$ cat src/rtl/wtrk_pkg.sv
// Shared types and constants for the mod-12 wrap tracker.
// Optional feature macro: WTRK_OVF_CNT_EN (adds the ovf_cnt output on the top).
package wtrk_pkg;

    localparam logic [3:0] CNT_MOD = 4'd12;
    localparam logic [3:0] CNT_MAX = 4'd11;

    typedef enum logic [1:0] {
        INIT  = 2'd0,
        TRACK = 2'd1,
        FAULT = 2'd2
    } wtrk_state_t;

    typedef enum logic [1:0] {
        UP_WRAP = 2'd0,
        DN_WRAP = 2'd1,
        LOAD    = 2'd2,
        ERROR   = 2'd3
    } wtrk_evt_t;

    typedef struct packed {
        wtrk_evt_t   typ;
        logic [3:0]  val;
    } wtrk_evt_s;

endpackage

$ cat src/rtl/wtrk_evt_fifo.sv
// Synchronous event FIFO with valid/ready pop. Not first-word fall-through:
// a pushed word is visible at the head on the cycle after the push.
// Head output holds the last popped word while the FIFO is empty.
module wtrk_evt_fifo #(
    parameter int DATA_W = 6,
    parameter int DEPTH  = 4
) (
    input  logic              clk,
    input  logic              rstn,
    input  logic              push_i,
    input  logic [DATA_W-1:0] din_i,
    input  logic              pop_i,
    output logic [DATA_W-1:0] dout_o,
    output logic              full_o,
    output logic              empty_o
);

    localparam int AW = $clog2(DEPTH);

    logic [DATA_W-1:0] mem_q [DEPTH];
    logic [AW:0]       wr_q;
    logic [AW:0]       rd_q;
    logic [DATA_W-1:0] hold_q;
    logic              pop_ok;
    logic              push_ok;

    assign empty_o = (wr_q == rd_q);
    assign full_o  = (wr_q[AW] != rd_q[AW]) && (wr_q[AW-1:0] == rd_q[AW-1:0]);
    assign pop_ok  = pop_i && !empty_o;
    // A pop in the same cycle frees the slot the push needs when full.
    assign push_ok = push_i && (!full_o || pop_ok);

    // Pointer and held-head update
    always_ff @(posedge clk) begin
        if (!rstn) begin
            wr_q   <= '0;
            rd_q   <= '0;
            hold_q <= '0;
        end else begin
            if (push_ok) wr_q <= wr_q + (AW+1)'(1);
            if (pop_ok) begin
                rd_q   <= rd_q + (AW+1)'(1);
                hold_q <= mem_q[rd_q[AW-1:0]];
            end
        end
    end

    // Storage write; contents need no reset since empty gates the head
    always_ff @(posedge clk) begin
        if (push_ok) mem_q[wr_q[AW-1:0]] <= din_i;
    end

    assign dout_o = empty_o ? hold_q : mem_q[rd_q[AW-1:0]];

endmodule

$ cat src/rtl/mod12_wrap_tracker.sv
// Mod-12 counter output tracker: checks each sampled step, keeps a net wrap
// count and reports wrap/load/error events through a small FIFO.
// Optional feature macro: WTRK_OVF_CNT_EN adds an 8-bit saturating ovf_cnt.
module mod12_wrap_tracker
    import wtrk_pkg::*;
#(
    parameter int WRAP_W    = 8,
    parameter int EVT_DEPTH = 4
) (
    input  logic              clk,
    input  logic              rstn,
    input  logic              cnt_valid,
    input  logic [3:0]        cnt_in,
    input  logic              load,
    input  logic              up_down,
    input  logic              clr_err,
    output logic [WRAP_W-1:0] wrap_cnt,
    output logic              evt_valid,
    input  logic              evt_ready,
    output logic [1:0]        evt_type,
    output logic [3:0]        evt_val,
    output logic              err_sticky,
    output logic              ovf_sticky
`ifdef WTRK_OVF_CNT_EN
    ,
    output logic [7:0]        ovf_cnt
`endif
);

    wtrk_state_t       state_q, state_d;
    logic [3:0]        prev_q, prev_d;
    logic [3:0]        exp_val;
    logic [WRAP_W-1:0] wrap_q, wrap_d;
    logic              err_q, ovf_q;
    logic              legal;
    logic              push;
    logic              err_set;
    logic              drop;
    logic              fifo_full, fifo_empty;
    wtrk_evt_s         push_evt;
    wtrk_evt_s         head_evt;

    assign legal   = (cnt_in < CNT_MOD);
    assign exp_val = up_down ? ((prev_q == CNT_MAX) ? 4'd0 : prev_q + 4'd1)
                             : ((prev_q == 4'd0) ? CNT_MAX : prev_q - 4'd1);

    // State, previous value and wrap count registers
    always_ff @(posedge clk) begin
        if (!rstn) begin
            state_q <= INIT;
            prev_q  <= '0;
            wrap_q  <= '0;
        end else begin
            state_q <= state_d;
            prev_q  <= prev_d;
            wrap_q  <= wrap_d;
        end
    end

    // Sample checking: next state, event to push and wrap count update
    always_comb begin
        state_d      = state_q;
        prev_d       = prev_q;
        wrap_d       = wrap_q;
        push         = 1'b0;
        err_set      = 1'b0;
        push_evt.typ = LOAD;
        push_evt.val = cnt_in;
        if (cnt_valid) begin
            case (state_q)
                INIT, FAULT: begin
                    if (load && legal) begin
                        prev_d  = cnt_in;
                        push    = 1'b1;
                        state_d = TRACK;
                    end
                end
                TRACK: begin
                    if (!legal) begin
                        push         = 1'b1;
                        push_evt.typ = ERROR;
                        err_set      = 1'b1;
                        state_d      = FAULT;
                    end else if (load) begin
                        prev_d = cnt_in;
                        push   = 1'b1;
                    end else if (cnt_in == exp_val) begin
                        prev_d = cnt_in;
                        if (up_down && prev_q == CNT_MAX) begin
                            push         = 1'b1;
                            push_evt.typ = UP_WRAP;
                            wrap_d       = wrap_q + WRAP_W'(1);
                        end else if (!up_down && prev_q == 4'd0) begin
                            push         = 1'b1;
                            push_evt.typ = DN_WRAP;
                            wrap_d       = wrap_q - WRAP_W'(1);
                        end
                    end else begin
                        push         = 1'b1;
                        push_evt.typ = ERROR;
                        err_set      = 1'b1;
                        state_d      = FAULT;
                    end
                end
                default: state_d = INIT;
            endcase
        end
    end

    // A full FIFO only has room when the consumer pops the head this cycle.
    assign drop = push && fifo_full && !evt_ready;

    // Sticky flags: a new set beats a coincident clear
    always_ff @(posedge clk) begin
        if (!rstn) begin
            err_q <= 1'b0;
            ovf_q <= 1'b0;
        end else begin
            err_q <= err_set || (err_q && !clr_err);
            ovf_q <= drop    || (ovf_q && !clr_err);
        end
    end

    wtrk_evt_fifo #(
        .DATA_W ($bits(wtrk_evt_s)),
        .DEPTH  (EVT_DEPTH)
    ) u_fifo (
        .clk     (clk),
        .rstn    (rstn),
        .push_i  (push),
        .din_i   (push_evt),
        .pop_i   (evt_ready),
        .dout_o  (head_evt),
        .full_o  (fifo_full),
        .empty_o (fifo_empty)
    );

    assign wrap_cnt   = wrap_q;
    assign evt_valid  = !fifo_empty;
    assign evt_type   = head_evt.typ;
    assign evt_val    = head_evt.val;
    assign err_sticky = err_q;
    assign ovf_sticky = ovf_q;

`ifdef WTRK_OVF_CNT_EN
    logic [7:0] ovf_cnt_q, ovf_cnt_d;

    always_comb begin
        ovf_cnt_d = ovf_cnt_q;
        if (drop)
            ovf_cnt_d = clr_err ? 8'd1 : ((ovf_cnt_q == 8'hFF) ? ovf_cnt_q : ovf_cnt_q + 8'd1);
        else if (clr_err)
            ovf_cnt_d = '0;
    end

    // Saturating dropped-event counter
    always_ff @(posedge clk) begin
        if (!rstn) ovf_cnt_q <= '0;
        else       ovf_cnt_q <= ovf_cnt_d;
    end

    assign ovf_cnt = ovf_cnt_q;
`endif

endmodule

$ cat config.mk
export PLATFORM = asap7
export DESIGN_NAME = mod12_wrap_tracker
export DESIGN_NICKNAME = d
export VERILOG_FILES = /design/src/rtl/wtrk_pkg.sv /design/src/rtl/wtrk_evt_fifo.sv /design/src/rtl/mod12_wrap_tracker.sv
export SDC_FILE = /design/constraint.sdc
export NUM_CORES = 1
export LEC_CHECK = 0
export BUFFER_PORTS_ARGS = -buffer_cell BUFx4_ASAP7_75t_R
export CAP_MARGIN = 20
export CORE_ASPECT_RATIO = 2
export CORE_MARGIN = 2
export CORE_UTILIZATION = 62
export CORNER = WC
export CTS_BUF_LIST = BUFx8_ASAP7_75t_R
export CTS_CLUSTER_DIAMETER = 8
export CTS_CLUSTER_SIZE = 16
export DETAILED_ROUTE_END_ITERATION = 7
export GPL_TIMING_DRIVEN = 0
export PLACE_DENSITY = 0.84
export SETUP_SLACK_MARGIN = 50.0
export SLEW_MARGIN = 20
export SYNTH_ARGS = -nofsm -noshare
export SYNTH_HDL_FRONTEND = slang
export SYNTH_SLANG_ARGS = --single-unit
export TNS_END_PERCENT = 50
$ cat constraint.sdc
# times in ps, capacitances in fF
create_clock -name clk -period 760 [get_ports clk]
set_input_delay 38 -clock clk [delete_from_list [all_inputs] [get_ports clk]]
set_output_delay 38 -clock clk [all_outputs]
set_load 2 [all_outputs]
==> flow_metrics.env, run 1 <==
export IMPL_r2r_slack_ps=88
export IMPL_grt_pass1_wl_mm=1.36
export IMPL_cts_resized=0
export IMPL_wire_per_inst_microns=1.70
export IMPL_slowest_stage="DFFHQNx1"
export IMPL_synth_net_count=383
export IMPL_timing_final_ws_setup_ps=87.6
export IMPL_drive_above_1_share_pct=35.8
export IMPL_die_x_microns=10.1
export IMPL_via_per_inst=6.45
export IMPL_switching_share_pct=31.5
export IMPL_p_total_uw=228
export IMPL_grtUsageTotal_pct=6.45
export IMPL_cts_tree="built"
export IMPL_syn_instance_count=370
export IMPL_clk_pin_slew_ps=29
export IMPL_crit_path_end_kind="register"
export IMPL_hpwl_microns=678
export IMPL_cts_sinks=54
export IMPL_syn_cell_area_sq_um=45.4
export IMPL_slowest_delay_ps=89
export IMPL_portBuffers=25
export IMPL_p_seq_share_pct=43.8
export IMPL_ys_types=36
export IMPL_num_io_pins=28
export IMPL_crit_required_ps=829
export IMPL_htreeDepth=2
export IMPL_setup_tns_ps=0
export IMPL_routabilityCongestion=0.533
export IMPL_antenna_cells=0
export IMPL_synthTopCellsByArea="DFFHQNx1, AND3x1, OA211x2"
export IMPL_globalRouteOverflowTotal=0
export IMPL_grt_pass1_vias=3081
export IMPL_clock_path_buffers=2
export IMPL_syn_area_per_cell_sq_um=0.123
export IMPL_yosys_warnings=1
export IMPL_clockPowerShare_pct=18.2
export IMPL_pre_cts_ws_ps=54.0
export IMPL_status="complete, no violations"
export IMPL_worstPathCellList="INVx1 -> OR5x1 -> BUFx2 -> FAx1 -> INVx1 -> FAx1 -> AND2x2 -> AND5x1 -> AO21x1 -> AND3x1 -> XNOR2x2 -> AND2x2"
export IMPL_async_flop_share_pct=0
export IMPL_vdd_drop_max_mv=1.06
export IMPL_fin_cells=493
export IMPL_fmax_mhz=1490
export IMPL_die_h_microns=16.1
export IMPL_finalSetupViolCount=0
export IMPL_relSlewSlack_pct=58.1
export IMPL_rsz0062_at_grt="no"
export IMPL_cp_start_kind="register"
export IMPL_wl_microns=839
export IMPL_tightest_slew_ps=134
export IMPL_dieArea_sq_um=162
export IMPL_nets=417
export IMPL_min_path_type="in2reg"
export IMPL_maxCapViolations=0
export IMPL_drt_iter0_markers=62
export IMPL_min_period_over_period_pct=88.5
export IMPL_drt_first_pass_iters=2
export IMPL_path_class="reg2reg"
export IMPL_post_route_drc_count=0
export IMPL_drv_slew=0
export IMPL_cts_setup_buffers=0
export IMPL_hold_depth=3
export IMPL_initial_utilization_pct=63.8
export IMPL_min_period_ps=672
export IMPL_syn_to_final_growth_pct=14.1
export IMPL_yosysSeqAreaShare_pct=34.6
export IMPL_synth_seq_cells=54
export IMPL_synthFlopType="DFFHQNx1"
export IMPL_synth_top_area_share_pct=34.6
export IMPL_r2r_cells=12
export IMPL_p_int_uw=155
export IMPL_finalClockSkew_ps=3.69
export IMPL_dp_cells=483
export IMPL_power_leakage_uw=0.685
export IMPL_vias=3182
export IMPL_crit_fanout=8
export IMPL_power_density_nw_per_um2=4390
export IMPL_rows=44
export IMPL_cts_root_buffer="BUFx8"
export IMPL_yosysTopAreaCell="DFFHQNx1"
export IMPL_antenna_left=0
export IMPL_switchingPower_uw=71.7
export IMPL_grt_max_degree=18
export IMPL_cts_buffers=5
export IMPL_insertion_delay_ps=71
export IMPL_finalHoldViolCount=0
export IMPL_core_area_sq_um=71.2
export IMPL_critPathArrivalTime_ps=741
export IMPL_cts_hold_buf=0
export IMPL_power_frac_comb_pct=38.0
[power by group through the flow]
stage	clock, uW	combinational, uW	sequential (uW)
final	41.4	86.6	99.7
after global routing	44.2	91.3	100
after CTS	41.9	86.9	99.9
after detailed placement	0	86.8	102
after global placement	0	85.6	102
after floorplan	0	68.4	101
[layout make-up]
| cell class | count | area, sq um |
|---|---|---|
| Multi-Input combinational cell | 244 | 25.5 |
| Fill cell | 409 | 19.4 |
| Sequential cell | 54 | 15.7 |
| Timing Repair Buffer | 27 | 2.70 |
| Tap cell | 88 | 2.57 |
| Inverter | 48 | 2.11 |
| Buffer | 24 | 2.10 |
| Clock buffer | 5 | 0.875 |
| Clock inverter | 3 | 0.248 |
[cell families (layout without fill, tap and decap cells)]
| group | Yosys count | count (layout) | share of synthesized area [%] |
|---|---|---|---|
| DFF | 54 | 54 | 34.6 |
| buffers and inverters | 72 | 107 | 9.27 |
| xor gates and xnor gates | 12 | 12 | 4.23 |
| adders and majority gates | 2 | 2 | 0.898 |
| and+or+nand+nor | 127 | 127 | 25.7 |
| AOI/OAI and AO/OA | 103 | 103 | 25.3 |
[cells in the mapped netlist, drive strengths merged, types with 4 or more instances]
master,number
AND4,7
OR3,7
AOI21,17
AND3,38
BUF,24
AOI211,6
AO21,27
NOR2,17
OR4,4
OAI21,4
INV,48
AND2,18
OA211,22
OA21,21
DFFHQN,54
NAND2,28
XNOR2,10
[routing by layer]
| metal | vias up | GRT usage [%] | wire length (microns) |
|---|---|---|---|
| M1 | 1322 | - | - |
| M5 | 0 | 1.89 | 20 |
| M4 | 19 | 1.89 | 49 |
| M2 | 1733 | 10.6 | 261 |
| M3 | 108 | 16.2 | 507 |
| M6 | 0 | 0 | 0 |
| M7 | - | 0 | 0 |
[worst max-delay path: cells and delay by family (launching register included)]
family	cells	cell delay (ps)
compound gates	1	25
xor+xnor	1	54
fa+ha+maj	2	121
buf+inv	3	123
flops	1	89
simple gates	5	256
[placed cells by master (no fill, tap or decap), types with 3 or more instances in the layout]
master    synthesis  routed
OA21x2           21      21
OR4x1             4       4
AND2x2           18      18
NAND2x1          27      27
BUFx4             0      25
BUFx3             9       9
OR3x1             7       7
XNOR2x2          10      10
AND3x1           37      37
BUFx8             0       5
AND4x1            7       7
BUFx6f            3       3
AOI211x1          6       6
AOI21x1          17      17
INVx1            47      47
AO21x2            5       5
NOR2x1           16      16
AO21x1           22      22
OAI21x1           4       4
OA211x2          22      22
DFFHQNx1         54      54
BUFx2            12      14
[worst paths after layout]
path,from,to
setup reg to reg,prev_q[2]$_SDFFE_PN0P_,wrap_cnt[7]$_SDFFE_PN0P_
hold / removal,clr_err,ovf_sticky$_SDFF_PN0_
hold reg to reg,u_fifo.mem_q[2][4]$_DFFE_PP_,u_fifo.mem_q[2][4]$_DFFE_PP_
setup / recovery,prev_q[2]$_SDFFE_PN0P_,wrap_cnt[7]$_SDFFE_PN0P_
[per-stage QoR]
stage / utilization [%] / hold WS [ps] / area, sq um
3_5_place_dp: 71.0 / 77.8 / 50.6
6_report: 72.8 / 14.1 / 51.8
3_3_place_gp: 71.0 / 76.1 / 50.6
4_1_cts: 72.6 / 13.1 / 51.7
5_1_grt: 72.8 / 12.9 / 51.8
2_1_floorplan: - / 55.1 / 45.4
[flip-flops by register name (all words and copies together), names as in the netlist, named ones only]
name and count:
err_sticky 1, u_fifo.rd_q 3, state_q 2, prev_q 4, u_fifo.wr_q 3, ovf_sticky 1, u_fifo.mem_q 24, u_fifo.hold_q 6
wrap_cnt 8
No activity file was read; power rests on OpenSTA's default activity.
==> run 2: changes to the inputs <==
- CORE_ASPECT_RATIO: 2 -> 0.5
==> run 2 against run 1 <==
  * Critical path depth is 1 lower
  * Highest routed layer unchanged
  * Core utilization is 1.2 points higher
  * Critical path type unchanged
  * Non-clock buffer count is 1 lower
==> flow_metrics.env, run 2 (same netlist as run 1, synthesis figures left out) <==
export IMPL_grt_max_degree=18
export IMPL_min_period_ps=671
export IMPL_slowest_delay_ps=113
export IMPL_drive_above_1_share_pct=35.6
export IMPL_syn_to_final_growth_pct=11.2
export IMPL_core_area_sq_um=68.3
export IMPL_power_leakage_uw=0.687
export IMPL_rsz0062_at_grt="no"
export IMPL_drt_iter0_markers=84
export IMPL_cp_start_kind="register"
export IMPL_num_io_pins=28
export IMPL_maxCapViolations=0
export IMPL_route_m3_wl_microns=411
export IMPL_vdd_drop_max_mv=2.12
export IMPL_insertion_delay_ps=72
export IMPL_tightest_slew_ps=142
export IMPL_die_x_microns=16.1
export IMPL_routabilityCongestion=0.522
export IMPL_slowest_stage="DFFHQNx1"
export IMPL_vias=3380
export IMPL_finalHoldViolCount=0
export IMPL_initial_utilization_pct=66.6
export IMPL_wl_m4_microns=95
export IMPL_status="complete, no violations"
export IMPL_clock_path_buffers=2
export IMPL_r2r_cells=11
export IMPL_path_class="reg2reg"
export IMPL_wl_microns=857
export IMPL_antenna_cells=0
export IMPL_portBuffers=25
export IMPL_rows=21
export IMPL_crit_fanout=8
export IMPL_min_period_over_period_pct=88.3
export IMPL_post_route_drc_count=0
export IMPL_seqCellArea_sq_um=15.7
export IMPL_wire_per_inst_microns=1.92
export IMPL_crit_path_end_kind="register"
export IMPL_cp_num_cells=11
export IMPL_dieArea_sq_um=162
export IMPL_crit_buf_inv=2
export IMPL_largest_reg_flops=24
export IMPL_cts_root_buffer="BUFx8"
export IMPL_clk_pin_slew_ps=29
export IMPL_cts_tree="built"
export IMPL_drv_slew=0
export IMPL_cts_buffers=5
export IMPL_min_path_type="in2reg"
export IMPL_layout_commonest_cell="DFFHQNx1"
export IMPL_antenna_left=0
export IMPL_cts_sinks=54
export IMPL_finalClockSkew_ps=4.76
export IMPL_hpwl_microns=652
export IMPL_finalSetupViolCount=0
export IMPL_via_per_inst=7.58
export IMPL_place_area_sq_um=49.2
export IMPL_htreeDepth=2
export IMPL_crit_required_ps=828
export IMPL_n_fill_cell=359
export IMPL_critPathArrivalTime_ps=740
export IMPL_die_h_microns=10.1
export IMPL_hold_depth=3
export IMPL_power_density_nw_per_um2=4590
export IMPL_p_total_uw=232
export IMPL_cpLargestDelayFamily="simple AND/OR/NAND/NOR gates"
export IMPL_multi_input_area_sq_um=25.5
export IMPL_nets=416
export IMPL_most_common_layout_cells="DFFHQNx1, INVx1, AND3x1"
export IMPL_grtUsageTotal_pct=6.47
export IMPL_fin_area_sq_um=50.5
export IMPL_setup_tns_ps=0
export IMPL_grt_pass1_wl_mm=1.41
export IMPL_drt_first_pass_iters=3
export IMPL_worstPathCellList="OR5x1 -> BUFx2 -> FAx1 -> INVx1 -> FAx1 -> AND2x2 -> AND5x1 -> AO21x1 -> AND3x1 -> XNOR2x2 -> AND2x2"
export IMPL_globalRouteOverflowTotal=0
export IMPL_relSlewSlack_pct=55.7
export IMPL_grt_pass1_vias=3088
export IMPL_fmax_mhz=1490
export IMPL_wl_m2_microns=330
run 2: changes by cell type in the layout (fill, tap and decap cells not counted):
cell	change
BUFx2	-1
BUFx8	+1
INVx3	-1
INVx4	-1
INVx6	+1
run 2: final timing paths:
kind / endpoint / slack, ps / startpoint
max: wrap_cnt[7]$_SDFFE_PN0P_ / 89 / prev_q[1]$_SDFFE_PN0P_
min: ovf_sticky$_SDFF_PN0_ / 16 / clr_err
max reg2reg: wrap_cnt[7]$_SDFFE_PN0P_ / 89 / prev_q[1]$_SDFFE_PN0P_
min reg2reg: u_fifo.mem_q[2][4]$_DFFE_PP_ / 80 / u_fifo.mem_q[2][4]$_DFFE_PP_
run 2: stage by stage:
step / setup slack, ps / std cells / utilization [%] / hold slack [ps]
after global placement: 67.0 / 437 / 72.1 / 76.5
final: 88.7 / 446 / 74.0 / 16.0
after floorplan: 101 / 370 / - / 55.1
after detailed placement: 56.1 / 437 / 72.1 / 78.7
after global routing: 66.8 / 446 / 74.0 / 13.8
after CTS: 88.1 / 446 / 74.0 / 15.3
run 2: layout make-up:
cell class,count,area share (%)
multi-input combinational,244,50.4
sequential,54,31.2
timing repair buffer,26,5.19
inverter,48,4.18
buffer,24,4.15
tap,42,2.42
clock buffer,6,2.08
clock inverter,2,0.404
run 2: metal layers:
metal	vias to the layer above	GRT usage, %	part of all wire, %
M2	1812	14.6	39
M7	-	0	0
M1	1320	-	-
M6	0	0	0
M5	0	1.24	2.2
M4	27	2.38	11
M3	221	13.1	48
run 2: power by group:
group | internal, uW | switching, uW
clock | 22.4 | 23.0
combinational | 45.8 | 40.6
sequential | 90.3 | 9.13
run 2: timing repair:
item                       4_1_cts  5_1_grt
gates resized for setup          0        0
hold buffers                     0        0
setup buffers                    1        0
setup endpoints to repair        1        0
run 2: tightest hold or removal path, stage by stage:
cell and delay [ps]:
BUFx4 28, OA21x2 29, NOR2x1 12
==> run 3: changes to the inputs <==
- CORE_UTILIZATION: 62 -> 30
- GPL_TIMING_DRIVEN: 0 -> 1
- PLACE_DENSITY: 0.84 -> unset
==> run 3 against run 2 <==
  * Non-clock buffer count down 20
  * Clock-buffer cell count down 1
  * Final cell count down 0.22%
  * Global-route usage down 2.6 points
  * Fmax up 2.3%
  * Core utilization down 40 points
  * Register-to-register slack better by 15 ps
  * Critical path type unchanged
  * Largest power group unchanged
==> flow_metrics.env, run 3 (same netlist as run 1, synthesis figures left out) <==
export IMPL_status="complete, no violations"
export IMPL_n_fill_cell=711
export IMPL_cp_start_kind="register"
export IMPL_num_io_pins=28
export IMPL_place_area_sq_um=48.1
export IMPL_cpLargestDelayFamily="simple AND/OR/NAND/NOR gates"
export IMPL_cts_root_buffer="BUFx8"
export IMPL_min_period_ps=656
export IMPL_drt_first_pass_iters=2
export IMPL_cts_hold_buf=0
export IMPL_clk_pin_slew_ps=29
export IMPL_grt_max_degree=25
export IMPL_die_h_microns=12.7
export IMPL_vias=3130
export IMPL_slowest_stage="DFFHQNx1"
export IMPL_cts_resized=0
export IMPL_fmax_mhz=1520
export IMPL_maxCapViolations=0
export IMPL_syn_to_final_growth_pct=8.21
export IMPL_hold_depth=3
export IMPL_finalSetupViolCount=0
export IMPL_path_class="reg2reg"
export IMPL_most_common_layout_cells="DFFHQNx1, INVx1, AND3x1"
export IMPL_crit_path_end_kind="register"
export IMPL_die_x_microns=21.4
export IMPL_htreeDepth=2
export IMPL_setup_tns_ps=0
export IMPL_via_per_inst=7.03
export IMPL_crit_required_ps=828
export IMPL_worstPathCellList="INVx1 -> OR5x1 -> FAx1 -> INVx1 -> FAx1 -> AND2x2 -> AND5x1 -> AO21x1 -> AND3x1 -> XNOR2x2 -> AND2x2"
export IMPL_critPathArrivalTime_ps=724
export IMPL_grt_pass1_vias=2857
export IMPL_routabilityCongestion=0.543
export IMPL_largest_reg_flops=24
export IMPL_r2r_cells=11
export IMPL_cts_setup_buffers=0
export IMPL_finalClockSkew_ps=3.57
export IMPL_dieArea_sq_um=272
export IMPL_fin_area_sq_um=49.2
export IMPL_pre_cts_ws_ps=113
export IMPL_slowest_delay_ps=112
export IMPL_insertion_delay_ps=70
export IMPL_clock_path_buffers=2
export IMPL_initial_utilization_pct=31.3
export IMPL_min_to="ovf_sticky$_SDFF_PN0_"
export IMPL_portBuffers=27
export IMPL_wire_per_inst_microns=1.95
export IMPL_hp_start="clr_err"
export IMPL_min_path_type="in2reg"
export IMPL_crit_fanout=7
export IMPL_crit_buf_inv=2
export IMPL_cts_buffers=5
export IMPL_tightest_slew_ps=175
export IMPL_cp_num_cells=11
export IMPL_post_route_drc_count=0
export IMPL_r2r_slack_ps=104
export IMPL_seqCellArea_sq_um=15.7
export IMPL_vdd_drop_max_mv=1.14
export IMPL_rows=31
export IMPL_antenna_left=0
export IMPL_min_period_over_period_pct=86.3
export IMPL_grtUsageTotal_pct=3.85
export IMPL_layout_commonest_cell="DFFHQNx1"
export IMPL_finalHoldViolCount=0
export IMPL_nets=396
export IMPL_wl_microns=866
export IMPL_grt_pass1_wl_mm=1.40
export IMPL_hpwl_microns=629
export IMPL_globalRouteOverflowTotal=0
export IMPL_dp_cells=438
export IMPL_power_leakage_uw=0.637
export IMPL_power_density_nw_per_um2=4560
export IMPL_cts_tree="built"
export IMPL_drive_above_1_share_pct=32.1
export IMPL_reg2reg_to="wrap_cnt[7]$_SDFFE_PN0P_"
export IMPL_rr_startpoint="prev_q[2]$_SDFFE_PN0P_"
export IMPL_drt_iter0_markers=57
export IMPL_core_area_sq_um=145
export IMPL_rsz0062_at_grt="no"
export IMPL_timing_final_ws_setup_ps=104
export IMPL_multi_input_area_sq_um=25.5
export IMPL_fin_cells=445
export IMPL_drv_slew=0
export IMPL_relSlewSlack_pct=45.3
export IMPL_cts_sinks=54
export IMPL_antenna_cells=0
export IMPL_p_total_uw=224
==> run 3: cell types whose count changed in the layout (fill, tap and decap cells not counted), sizes merged <==
cell  delta
BUF     -21
==> run 3: through the flow <==
stage	utilization [%]	hold WS [ps]
after floorplan	-	55.1
after global placement	33.2	76.2
after detailed placement	33.2	77.0
after CTS	33.9	12.6
after global routing	33.9	12.8
final	33.9	13.6
==> run 3: layer usage <==
layer | track usage, % | vias up | wire, microns
M7 | 0 | - | 0
M6 | 0 | 0 | 0
M5 | 1.06 | 0 | 25
M4 | 1.18 | 30 | 49
M3 | 7.42 | 122 | 413
M2 | 8.99 | 1699 | 378
M1 | - | 1279 | -
==> run 3: layout make-up <==
type | count | area share, %
well taps | 62 | 3.68
inverters | 48 | 4.30
clock inverters | 2 | 0.356
clock buffers | 5 | 1.78
repair buffers | 30 | 6.05
multi-input cells | 244 | 51.8
flip-flops and latches | 54 | 32.0
==> run 3: how the worst max path moves through the flow <==
stage	start	slack, ps	endpoint
3_3_place_gp	prev_q[2]$_SDFFE_PN0P_	120	wrap_cnt[7]$_SDFFE_PN0P_
3_5_place_dp	prev_q[2]$_SDFFE_PN0P_	113	wrap_cnt[7]$_SDFFE_PN0P_
4_1_cts	prev_q[2]$_SDFFE_PN0P_	106	wrap_cnt[7]$_SDFFE_PN0P_
6_report	prev_q[2]$_SDFFE_PN0P_	104	wrap_cnt[7]$_SDFFE_PN0P_
2_1_floorplan	prev_q[2]$_SDFFE_PN0P_	101	wrap_cnt[7]$_SDFFE_PN0P_
5_1_grt	prev_q[2]$_SDFFE_PN0P_	70	wrap_cnt[7]$_SDFFE_PN0P_
==> run 3: worst min-delay path: stages <==
cell and delay [ps]:
BUFx4 28, OA21x2 29, NOR2x1 11
==> run 3: report_power, final <==
part / internal (uW) / leakage, uW / switching, uW
clock: 18.8 / 0.0193 / 22.0
sequential: 90.3 / 0.151 / 9.32
combinational: 43.6 / 0.466 / 39.3
